`config.mk`:
```
export PLATFORM = ihp-sg13g2
export DESIGN_NAME = stepper_seq_flat
export DESIGN_NICKNAME = d
export VERILOG_FILES = /design/src/rtl/stepper_seq_if.sv /design/src/rtl/stepper_seq.sv /design/src/flat_wrapper.sv
export SDC_FILE = /design/constraint.sdc
export NUM_CORES = 1
export LEC_CHECK = 0
export ABC_AREA = 1
export ABC_CLOCK_PERIOD_IN_PS = 970
export BUFFER_PORTS_ARGS = -buffer_cell sg13g2_buf_4
export CORE_AREA = 18 18 81 84
export DETAILED_ROUTE_END_ITERATION = 6
export DIE_AREA = 0 0 99 102
export GPL_TIMING_DRIVEN = 1
export SLEW_MARGIN = 20
export SYNTH_ARGS = -nofsm -noshare
export SYNTH_HDL_FRONTEND = slang
export SYNTH_SLANG_ARGS = --single-unit
```
`constraint.sdc`:
```
create_clock -name clk -period 0.97 [get_ports clk]
set_input_delay 0.0485 -clock clk [delete_from_list [all_inputs] [get_ports clk]]
set_output_delay 0.0485 -clock clk [all_outputs]
set_load 0.02 [all_outputs]
```
`src/rtl/stepper_seq_if.sv`:
```
// -----------------------------------------------------------------------------
// stepper_seq_if
//   Bundles the control inputs and step outputs of stepper_seq.
//
//   Optional feature macro: STEPPER_SEQ_LEN_EN (adds step_len).
//
//   Signals:
//     en        advance enable (0 = stall on current step)
//     restart   end current instruction early, return to step 0
//     halt_req  level request to halt at the next instruction boundary
//     resume    pulse that leaves HALTED
//     step_len  runtime instruction length (STEPPER_SEQ_LEN_EN only)
//     step      one-hot current step, all zero while HALTED
//     step_idx  binary index of current step, 0 while HALTED
//     last      current step is the effective last step (RUN only)
//     boundary  one-cycle pulse when step 0 / HALTED is entered by wrap/restart
//     halted    sequencer is in HALTED
//
//   Modports: master drives the controls, slave is the sequencer itself.
// -----------------------------------------------------------------------------
interface stepper_seq_if #(
    parameter int NUM_STEPS = 6,
    parameter int IDX_W     = $clog2(NUM_STEPS)
);
    logic                 en;
    logic                 restart;
    logic                 halt_req;
    logic                 resume;
`ifdef STEPPER_SEQ_LEN_EN
    logic [IDX_W:0]       step_len;
`endif
    logic [NUM_STEPS-1:0] step;
    logic [IDX_W-1:0]     step_idx;
    logic                 last;
    logic                 boundary;
    logic                 halted;

    modport master (
`ifdef STEPPER_SEQ_LEN_EN
        output step_len,
`endif
        output en,
        output restart,
        output halt_req,
        output resume,
        input  step,
        input  step_idx,
        input  last,
        input  boundary,
        input  halted
    );

    modport slave (
`ifdef STEPPER_SEQ_LEN_EN
        input  step_len,
`endif
        input  en,
        input  restart,
        input  halt_req,
        input  resume,
        output step,
        output step_idx,
        output last,
        output boundary,
        output halted
    );
endinterface

```
`src/rtl/stepper_seq.sv`:
```
// -----------------------------------------------------------------------------
// stepper_seq
//   Parametrised instruction step sequencer for the CPU control path.
//   Produces a one-hot step vector plus its binary index, advancing on en,
//   jumping back to step 0 on restart or after the last step (wrap), and
//   parking in HALTED when halt_req is seen at an instruction boundary.
//   All outputs come straight from registers.
//
//   Optional feature macro: STEPPER_SEQ_LEN_EN
//     Adds bus.step_len, a runtime instruction length sampled on every
//     entry to step 0. Length 0 or > NUM_STEPS means NUM_STEPS.
//
//   Ports:
//     clk   system clock, rising edge
//     rst   synchronous active-high reset
//     bus   stepper_seq_if.slave (controls in, step state out)
// -----------------------------------------------------------------------------
module stepper_seq #(
    parameter int NUM_STEPS = 6,
    parameter int IDX_W     = $clog2(NUM_STEPS)
) (
    input  logic         clk,
    input  logic         rst,
    stepper_seq_if.slave bus
);

    typedef enum logic [0:0] {
        ST_RUN    = 1'b0,
        ST_HALTED = 1'b1
    } state_t;

    localparam logic [IDX_W-1:0]     MAX_LAST = IDX_W'(NUM_STEPS - 1);
    localparam logic [NUM_STEPS-1:0] STEP0    = NUM_STEPS'(1);

    state_t               r_state;
    logic [IDX_W-1:0]     r_idx;
    logic [NUM_STEPS-1:0] r_step;
    logic                 r_last;
    logic                 r_boundary;
    logic                 r_halted;

    // Effective last step of the instruction currently executing, and of
    // the instruction that would start if step 0 were entered this edge.
    logic [IDX_W-1:0]     w_cur_last;
    logic [IDX_W-1:0]     w_entry_last;
    logic                 w_wrap;
    logic                 w_bnd_event;

`ifdef STEPPER_SEQ_LEN_EN
    logic [IDX_W-1:0]     r_len_last;
    logic                 w_enter_step0;

    // Map a requested length onto the index of its last step.
    function automatic logic [IDX_W-1:0] len_to_last(input logic [IDX_W:0] len);
        if ((len == '0) || (len > (IDX_W+1)'(NUM_STEPS)))
            return MAX_LAST;
        else
            return IDX_W'(len - (IDX_W+1)'(1));
    endfunction

    assign w_entry_last = len_to_last(bus.step_len);
    assign w_cur_last   = r_len_last;

    // Every path into step 0 except reset: restart/wrap without halting,
    // or resume out of HALTED.
    assign w_enter_step0 = ((r_state == ST_RUN) && w_bnd_event && !bus.halt_req) ||
                           ((r_state == ST_HALTED) && bus.resume);

    always_ff @(posedge clk) begin
        if (rst)
            r_len_last <= MAX_LAST;
        else if (w_enter_step0)
            r_len_last <= w_entry_last;
    end
`else
    assign w_entry_last = MAX_LAST;
    assign w_cur_last   = MAX_LAST;
`endif

    assign w_wrap      = bus.en && (r_idx == w_cur_last);
    assign w_bnd_event = bus.restart || w_wrap;

    // Single FSM: every output is a register updated alongside the state.
    always_ff @(posedge clk) begin
        if (rst) begin
            r_state    <= ST_RUN;
            r_idx      <= '0;
            r_step     <= STEP0;
            r_last     <= 1'b0;
            r_boundary <= 1'b0;
            r_halted   <= 1'b0;
        end else begin
            case (r_state)
                ST_RUN: begin
                    if (w_bnd_event) begin
                        // Instruction boundary: restart beats en, and a
                        // pending halt request diverts to HALTED instead of
                        // starting the next instruction.
                        r_idx      <= '0;
                        r_boundary <= 1'b1;
                        if (bus.halt_req) begin
                            r_state  <= ST_HALTED;
                            r_step   <= '0;
                            r_last   <= 1'b0;
                            r_halted <= 1'b1;
                        end else begin
                            r_step <= STEP0;
                            // A length-1 instruction is already on its last step.
                            r_last <= (w_entry_last == '0);
                        end
                    end else if (bus.en) begin
                        r_idx      <= r_idx + IDX_W'(1);
                        r_step     <= {r_step[NUM_STEPS-2:0], 1'b0};
                        r_last     <= ((r_idx + IDX_W'(1)) == w_cur_last);
                        r_boundary <= 1'b0;
                    end else begin
                        r_boundary <= 1'b0;
                    end
                end

                ST_HALTED: begin
                    // Frozen except for the boundary pulse dropping and resume.
                    r_boundary <= 1'b0;
                    if (bus.resume) begin
                        r_state  <= ST_RUN;
                        r_idx    <= '0;
                        r_step   <= STEP0;
                        r_last   <= (w_entry_last == '0);
                        r_halted <= 1'b0;
                    end
                end

                default: begin
                    r_state <= ST_RUN;
                end
            endcase
        end
    end

    assign bus.step     = r_step;
    assign bus.step_idx = r_idx;
    assign bus.last     = r_last;
    assign bus.boundary = r_boundary;
    assign bus.halted   = r_halted;

endmodule

```
`src/flat_wrapper.sv`:
```
// flat-port wrapper written by rule: the top's interface ports become plain ports
module stepper_seq_flat 
#(
    parameter int NUM_STEPS = 6,
    parameter int IDX_W     = $clog2(NUM_STEPS)
)
  (clk, rst, bus_en, bus_restart, bus_halt_req, bus_resume, bus_step, bus_step_idx, bus_last, bus_boundary, bus_halted);
  stepper_seq_if #(.NUM_STEPS(NUM_STEPS), .IDX_W(IDX_W)) bus_i ();
  input  logic clk;
  input  logic rst;
  input wire logic [$bits(bus_i.en)-1:0] bus_en;
  input wire logic [$bits(bus_i.restart)-1:0] bus_restart;
  input wire logic [$bits(bus_i.halt_req)-1:0] bus_halt_req;
  input wire logic [$bits(bus_i.resume)-1:0] bus_resume;
  output wire logic [$bits(bus_i.step)-1:0] bus_step;
  output wire logic [$bits(bus_i.step_idx)-1:0] bus_step_idx;
  output wire logic [$bits(bus_i.last)-1:0] bus_last;
  output wire logic [$bits(bus_i.boundary)-1:0] bus_boundary;
  output wire logic [$bits(bus_i.halted)-1:0] bus_halted;
  assign bus_i.en = bus_en;
  assign bus_i.restart = bus_restart;
  assign bus_i.halt_req = bus_halt_req;
  assign bus_i.resume = bus_resume;
  assign bus_step = bus_i.step;
  assign bus_step_idx = bus_i.step_idx;
  assign bus_last = bus_i.last;
  assign bus_boundary = bus_i.boundary;
  assign bus_halted = bus_i.halted;
  stepper_seq #(.NUM_STEPS(NUM_STEPS), .IDX_W(IDX_W)) u_core (.clk(clk), .rst(rst), .bus(bus_i));
endmodule
```
## Word-level counts from Yosys, hierarchy flattened

Cells that the tools add are included.

| word-level totals | value |
|---|---|
| bits in registers | 13 |
| logic and storage cells | 40 |

| operators by class | value |
|---|---|
| add/subtract/negate cells | 1 |
| equal/unequal tests | 6 |
| muxes and demuxes | 22 |
| bitwise operators | 1 |
| reductions and logical operators | 4 |

Operator list:

| cell | count |
|---|---|
| 6-bit two-way mux | 3 |
| 6-bit one-hot mux with 2 select lines | 1 |
| 1-bit two-way mux | 10 |
| 3-bit two-way mux | 3 |
| 1-bit one-hot mux with 2 select lines | 4 |
| 3-bit == test, second input constant | 2 |
| 3-bit one-hot mux with 2 select lines | 1 |
| 2-bit != test, second input constant | 2 |
| 3-bit by 1-bit adder with 3-bit output, second input constant | 1 |
| 3-bit by 2-bit != test with 1-bit output, second input constant | 1 |
| 3-bit AND reduction | 1 |
| 2-bit by 1-bit != test with 1-bit output, second input constant | 1 |
| 2-bit AND reduction | 1 |
| 1-bit logical AND | 1 |
| 1-bit logical OR | 1 |
| 1-bit NOT | 1 |

## Depth between registers and ports, before layout

Gate-level depths: netlist (run 1).

| depth | value |
|---|---|
| depth in word-level cells | 5 |
| gate-level depth with buffers | 8 |
| gate-level depth less buffers | 8 |

## Worst setup path before layout (run 1)

No wires, ideal clock.

| path | value |
|---|---|
| kind | register to register |
| from | register u_core.r_idx[1], in the netlist u_core.bus.step_idx[1] |
| to | register u_core.r_idx[1], in the netlist u_core.bus.step_idx[1] |
| library setup time | 126 ps |
| data arrival time | 758 ps |
| data required time | 844 ps |
| slack | 86 ps |
| cell stages (with the launch flop) | 7 |
| period minus slack after synthesis | 884 ps |
| path through | dfrbpq_1 > nor2_1 > nand2_1 > nand4_1 > nand2_2 > nand2_1 > a21oi_1 |

| on the way | value |
|---|---|
| word-level cells in the longest chain between the ends | 5 |

RTL lines:

| what | RTL line | text |
|---|---|---|
| start: declaration | stepper_seq.sv:36 | `logic [IDX_W-1:0] r_idx;` |
| start signal: assignment | stepper_seq.sv:112 | `r_idx <= r_idx + IDX_W'(1);` |
| branches (longest 5 deep; another with 3-bit by 1-bit adder with 3-bit output) | -- |  |

Several ways; the timed one is not identified. The select of a mux whose other input is x is not followed.
A chain may end at the register's enable or synchronous reset.

## Worst setup path after layout (run 1)

| path | value |
|---|---|
| from | register u_core.r_idx[1], in the netlist u_core.bus.step_idx[1] |
| to | register u_core.r_step[5], in the netlist u_core.bus.step[5] |

| on the way | value |
|---|---|
| word-level cells in the longest chain between the ends | 5 |

RTL lines:

| what | RTL line | text |
|---|---|---|
| 3-bit == test * | stepper_seq.sv:80 | `assign w_wrap = bus.en && (r_idx == w_cur_last);` |
| 1-bit logical AND * | stepper_seq.sv:80 |  |
| 1-bit logical OR * | stepper_seq.sv:81 | `assign w_bnd_event = bus.restart \|\| w_wrap;` |
| 6-bit two-way mux or 3-bit by 2-bit != test with 1-bit output (tied branches) | -- |  |
| 6-bit one-hot mux with 2 select lines or 2-bit AND reduction (tied branches) | -- |  |
| end signal: assignment | stepper_seq.sv:113 | `r_step <= {r_step[NUM_STEPS-2:0], 1'b0};` |
| end: declaration | stepper_seq.sv:37 | `logic [NUM_STEPS-1:0] r_step;` |

Mark *: on every way between the ends. The rest lies on a longest branch, timed or not.

==> key figures, run 1 <==
Run status
  – Status: finished, final reports clean

Synth
  – Simple-Gate Fraction of Synth Area: around 28%
  – Largest family of logic cells by synthesized area: simple AND/OR/NAND/NOR gates
  – Post-synthesis cell area: approximately 1200 um^2
  – Most frequent cell after synthesis: nand2_1
  – Yosys reg bits: 13
  – Post-synthesis sequential area ratio: between 50% and 60%
  – Netlist cell types: 19
  – Compound-gate portion of the synthesized area: 9.98%
  – Xor/xnor share of the synthesized area: under 10%
  – Syn Inst Count: 76
  – Area contributors post-synth: dfrbpq_1 54%, nand2_1 12%, a21oi_1 9.2%
  – Post-synth top area share: 53.9%
  – Post-synthesis mux area share: 0%
  – Cell taking the most area after synthesis: dfrbpq_1
  – Synth warnings: 1
  – Synth top cells by count: 20 x nand2_1, 13 x dfrbpq_1, 12 x a21oi_1
  – Ys flop type: dfrbpq_1
  – Synth Area per Inst: 15.5 um^2

Worst setup path
  – Arrival time at the worst endpoint: 0.96 ns
  – Crit path max-delay family: simple AND/OR/NAND/NOR gates
  – Worst-path cell chain: inv_4 -> nand2_2 -> nor2_2 -> nor2_2 -> inv_2 -> nor3_2 -> buf_2 -> nand2_1 -> a21oi_2
  – Nature of the critical path startpoint: flop
  – Max stage delay on crit path: roughly 0.23 ns
  – Crit Path Class: flop to flop
  – Crit-path slowest cell: dfrbpq_2
  – Critical Path RT: slightly above 1 ns
  – Crit end category: flop
  – Crit Path Max Fanout: 5
  – CP dominant cell by count: nor2_2
  – Worst Path Buf+Inv: 3

Power and ir drop
  – Design Power: between 0.001 and 0.0015 W
  – Lkg Pwr: between 100 and 150 nW
  – VDD IR-drop max: a little under 5000 uV
  – PD cells: around 600 nW/um^2

Drt
  – WL per Instance: between 15 and 20 um
  – DRT Pass-1 Iters: 4
  – Total number of vias: 591
  – DRC: 0
  – Post-route ant nets: 0
  – Routed WL: between 2 and 2.5 mm
  – Via density: around 5
  – First DRT Iteration DRCs: 30

GRT
  – Vias in the first global route: ~620
  – Total GRT Usage: 3.42%
  – Initial antenna violation count: 0
  – Global-route wire length before repair: approximately 3.7 mm
  – Grt ovf: 0
  – Largest net degree at the start of global routing: 9

Final layout
  – Design area: 1690 um^2
  – Synth-to-Final Area Change: 43.0%
  – Share of cells above drive strength 1: around 33%
  – Diodes inserted: 0
  – Final nets: roughly 130

Clock network
  – Worst-Skew Late Latency: 0.18 ns
  – Clk slew on worst S/H paths: ~0.08 ns
  – CTS Buf Count: 3
  – CTS tree: done
  – H-tree levels: 1
  – Max Root-Sink Buffers: 2
  – Clock sink count: 13
  – Clock root cell: buf_2
  – Cts hold-fix bufs: 0

Timing
  – Clock Skew: roughly 0.0064 ns
  – Hold Vio Cnt, Final: 0
  – Slew @ Worst Pin: 0.141 ns
  – Achievable Freq: 1110 MHz
  – Max Slew Vio Count: 0
  – Final setup vio count: 0
  – Period minus WS final: around 0.9 ns
  – Max-fanout violation count: 0
  – Period Utilization, post-route: around 93%
  – Unrepaired setup endpoints after global routing: yes
  – Slew headroom: 94.4%

Run
  – # Max-Cap Violations: 0

Placed design
  – Final HPWL DP: approximately 1.8 mm
  – GP Congestion: ~0.48
  – Port-buffer cells: 17
  – DP Area: 1560 um^2

Hold path
  – HP Class: primary input to flop

Die
  – Site Rows: 17
  – Die footprint: about 10000 um^2
  – Placeable Area: between 4000 and 5000 um^2
  – Initial Util: ~30%
  – IO Pins: 18
  – Die H: 102 um
  – Die X: ~100 um
  – Well Taps: 0
## repair_timing
item | CTS | global route
gates resized for setup | 0 | 11
setup buffers | 0 | 6
setup endpoints to repair | 0 | 8
## registers in the layout, summed over array words and instances (netlist names)
name / cells
u_core.bus.last: 1
u_core.bus.step_idx: 3
u_core.r_state: 1
u_core.bus.step: 6
u_core.bus.halted: 1
u_core.bus.boundary: 1
## metal layers
metal / track usage (%) / routed length, um
Metal5: 0 / 0
Metal4: 0 / 46
Metal3: 5.31 / 1020
Metal2: 8.70 / 1220
## cell type report
cell class / instances / area, um^2
fill: 270 / 2320
tie: 13 / 94.3
clock buffer: 3 / 27.2
sequential: 13 / 640
multi-input combinational: 52 / 504
inverter: 9 / 56.2
timing repair buffer: 30 / 361
clock inverter: 1 / 5.44
## cell usage in the layout (no fill, tap or decap), types with 4 or more instances in the layout
cell / instances
buf_2: 5
tiehi: 13
nand2_1: 19
inv_1: 8
buf_1: 10
buf_4: 17
nand2_2: 4
nand4_1: 4
dfrbpq_1: 11
a21oi_2: 5
a21oi_1: 7
## cell families after synthesis
family / Yosys count
compound gates: 13
simple gates: 37
flops: 13
other cells: 1
xor+xnor: 2
buf+inv: 10
## path summary, 6_finish.rpt
| kind | start | endpoint | slack, ns | depth (start not counted) |
|---|---|---|---|---|
| hold / removal | rst | u_core.bus.step[3]$_SDFFE_PP0P_ | 0.03 | 2 |
| setup / recovery | u_core.bus.step_idx[1]$_SDFFE_PP0P_ | u_core.bus.step[5]$_SDFFE_PP0P_ | 0.07 | 9 |
| hold reg to reg | u_core.bus.last$_SDFFE_PP0P_ | u_core.bus.last$_SDFFE_PP0P_ | 0.32 | 2 |
| setup reg to reg | u_core.bus.step_idx[1]$_SDFFE_PP0P_ | u_core.bus.step[5]$_SDFFE_PP0P_ | 0.07 | 9 |
## through the flow
stage / std cells / hold slack (ns) / setup WS (ns) / util [%] / setup TNS (ns)
5_1_grt: 121 / 0.0204 / -0.0127 / 42.1 / -0.0460
6_report: 121 / 0.0294 / 0.0655 / 42.1 / 0
4_1_cts: 115 / 0.0149 / 0.00182 / 39.7 / 0
2_1_floorplan: 88 / 0.101 / 0.0860 / - / 0
3_5_place_dp: 111 / 0.214 / 0.0360 / 38.9 / 0
3_3_place_gp: 111 / 0.209 / 0.0679 / 38.9 / 0
## where the power goes
part	internal (W)	total, W	switching (W)
Clock	0.0000654	0.000176	0.000111
Combinational	0.0000491	0.000108	0.0000587
Sequential	0.000734	0.000741	0.00000715
Power figures use the tool's default switching activity.
==> run 2, diff against run 1 <==
--- a/config.mk
+++ b/config.mk
@@ -12,6 +12,7 @@
 export DETAILED_ROUTE_END_ITERATION = 6
 export DIE_AREA = 0 0 99 102
 export GPL_TIMING_DRIVEN = 1
+export PLACE_DENSITY = 0.48
 export SLEW_MARGIN = 20
 export SYNTH_ARGS = -nofsm -noshare
 export SYNTH_HDL_FRONTEND = slang
==> run 2 against run 1 <==
Critical endpoint is now u_core.bus.step[2]$_SDFFE_PP0P_. Worst hold slack worse by 0.019 ns. Clock-buffer cell count unchanged. Non-clock buffer count down 1.
==> key figures, run 2 (synthesis results as in run 1) <==
Timing
  – Final setup vio count: 0
  – Hold Vio Cnt, Final: 0
  – Clock Skew: approximately 0.011 ns
  – Period Utilization, post-route: between 90% and 100%
  – Unrepaired setup endpoints after global routing: yes
  – Slew @ Worst Pin: 0.165 ns
  – Max Slew Vio Count: 0
  – Achievable Freq: around 1100 MHz
  – Slew headroom: around 93%
  – Period minus WS final: between 0.9 and 1 ns
  – Max-fanout violation count: 0

Die
  – Initial Util: between 20% and 30%
  – Die H: about 100 um
  – Site Rows: 17
  – Placeable Area: 4010 um^2
  – Die X: between 90 and 100 um
  – Well Taps: 0
  – IO Pins: 18
  – Die footprint: roughly 10000 um^2

Clock network
  – Clock root cell: buf_2
  – Max Root-Sink Buffers: 2
  – Worst-Skew Late Latency: ~0.18 ns
  – Clock sink count: 13
  – CTS tree: done
  – H-tree levels: 1
  – Clk slew on worst S/H paths: ~0.090 ns
  – CTS Buf Count: 3
  – Cts hold-fix bufs: 0

Drt
  – Routed WL: 2.26 mm
  – DRC: 0
  – Total number of vias: around 570
  – DRT Pass-1 Iters: 4
  – WL per Instance: 18.8 um
  – Via density: roughly 4.8
  – Post-route ant nets: 0
  – First DRT Iteration DRCs: 53

Final layout
  – Share of cells above drive strength 1: about two fifths
  – Diodes inserted: 0
  – Commonest non-fill, non-tap cell in the layout: buf_4
  – Final core utilization: 43.2%
  – Most frequent cells in the layout: 17 x buf_4, 14 x nand2_1, 13 x tiehi
  – Final nets: between 100 and 150
  – Fillers: 260
  – Synth-to-Final Area Change: 46.5%
  – Max FFs per register: 6

Hold path
  – HP Class: primary input to flop
  – WHS Path Cells: 2
  – Worst min-delay path startpoint: rst

GRT
  – Grt ovf: 0
  – Initial antenna violation count: 0
  – Vias in the first global route: ~570
  – Global-route wire length before repair: between 3 and 4 mm
  – Largest net degree at the start of global routing: 8
  – Total GRT Usage: 3.27%

Placed design
  – Final HPWL DP: 1.74 mm
  – Port-buffer cells: 17
  – GP Congestion: 0.470

Power and ir drop
  – VDD IR-drop max: between 7000 and 8000 uV
  – Design Power: about 0.0010 W
  – Lkg Pwr: 150 nW
  – PD cells: about 600 nW/um^2

Worst setup path
  – Crit end category: flop
  – Critical Path Start: u_core.bus.step_idx[1]$_SDFFE_PP0P_
  – Crit-path slowest cell: dfrbpq_2
  – Worst-path cell chain: inv_4 -> nand2_2 -> nor2_2 -> nor2_2 -> inv_2 -> nor3_2 -> buf_8 -> nand2_1 -> a21oi_2
  – Nature of the critical path startpoint: flop
  – Crit Path Max Fanout: 6
  – Max stage delay on crit path: between 0.2 and 0.25 ns
  – Arrival time at the worst endpoint: between 0.9 and 1 ns
  – Crit Path Class: flop to flop
  – Reg2reg path depth: 9
  – Worst r2r src: u_core.bus.step_idx[1]$_SDFFE_PP0P_
  – CP dominant cell by count: nor2_2
  – Critical Path RT: slightly above 1 ns

Run
  – # Max-Cap Violations: 0

Run status
  – Status: finished, final reports clean
run 2: changes by cell type in the layout (fill, tap and decap cells not counted), sizes merged:
cell	change
buf	-1
run 2: final timing paths:
check        slack [ns]                               to
max                0.06  u_core.bus.step[2]$_SDFFE_PP0P_
min reg2reg        0.31     u_core.bus.last$_SDFFE_PP0P_
min                0.01  u_core.bus.step[1]$_SDFFE_PP0P_
max reg2reg        0.06  u_core.bus.step[2]$_SDFFE_PP0P_
run 2: stage by stage:
stage | instances | TNS [ns] | area [um^2] | worst slack (ns) | hold slack, ns
3_5_place_dp | 111 | -0.00147 | 1570 | -0.00147 | 0.215
3_3_place_gp | 111 | -0.0339 | 1570 | -0.0173 | 0.221
5_1_grt | 120 | -0.0143 | 1730 | -0.00596 | -0.00218
4_1_cts | 116 | 0 | 1630 | 0.0181 | 0.00744
2_1_floorplan | 88 | 0 | 1270 | 0.0860 | 0.101
6_report | 120 | 0 | 1730 | 0.0629 | 0.0106
run 2: report_power, final:
part	switching [W]	internal [W]	total (W)
Clock	0.000117	0.0000656	0.000183
Sequential	0.00000768	0.000734	0.000741
Combinational	0.0000615	0.0000555	0.000117
run 2: critical path, delay by kind of cell, from the launching register on:
kind | cells | cell delay, ns
buffers and inverters | 3 | 0.17
flip-flops | 1 | 0.24
AND/OR/NAND/NOR | 5 | 0.31
AO/OA/AOI/OAI | 1 | 0.07
run 2: repair_timing:
item	in CTS	in global routing
endpoints found under the setup margin	6	10
setup buffers	1	4
pin swaps	1	3
gates resized for setup	1	14
run 2: final cells by class:
class	count	area, um^2	area share [%]
multi-input cells	52	521	30.1
repair buffers	29	383	22.1
tie cells	13	94.3	5.45
flip-flops and latches	13	642	37.1
inverters	9	58.1	3.35
clock buffers	3	27.2	1.57
clock inverters	1	5.44	0.314
run 2: routing by layer:
| metal | routed length, um | share of wire, % | up-vias | track usage, % |
|---|---|---|---|---|
| Metal1 | - | - | 333 | - |
| Metal5 | 0 | 0 | - | 0 |
| Metal4 | 27 | 1.2 | 0 | 0 |
| Metal2 | 1240 | 55 | 233 | 8.09 |
| Metal3 | 990 | 44 | 5 | 5.28 |
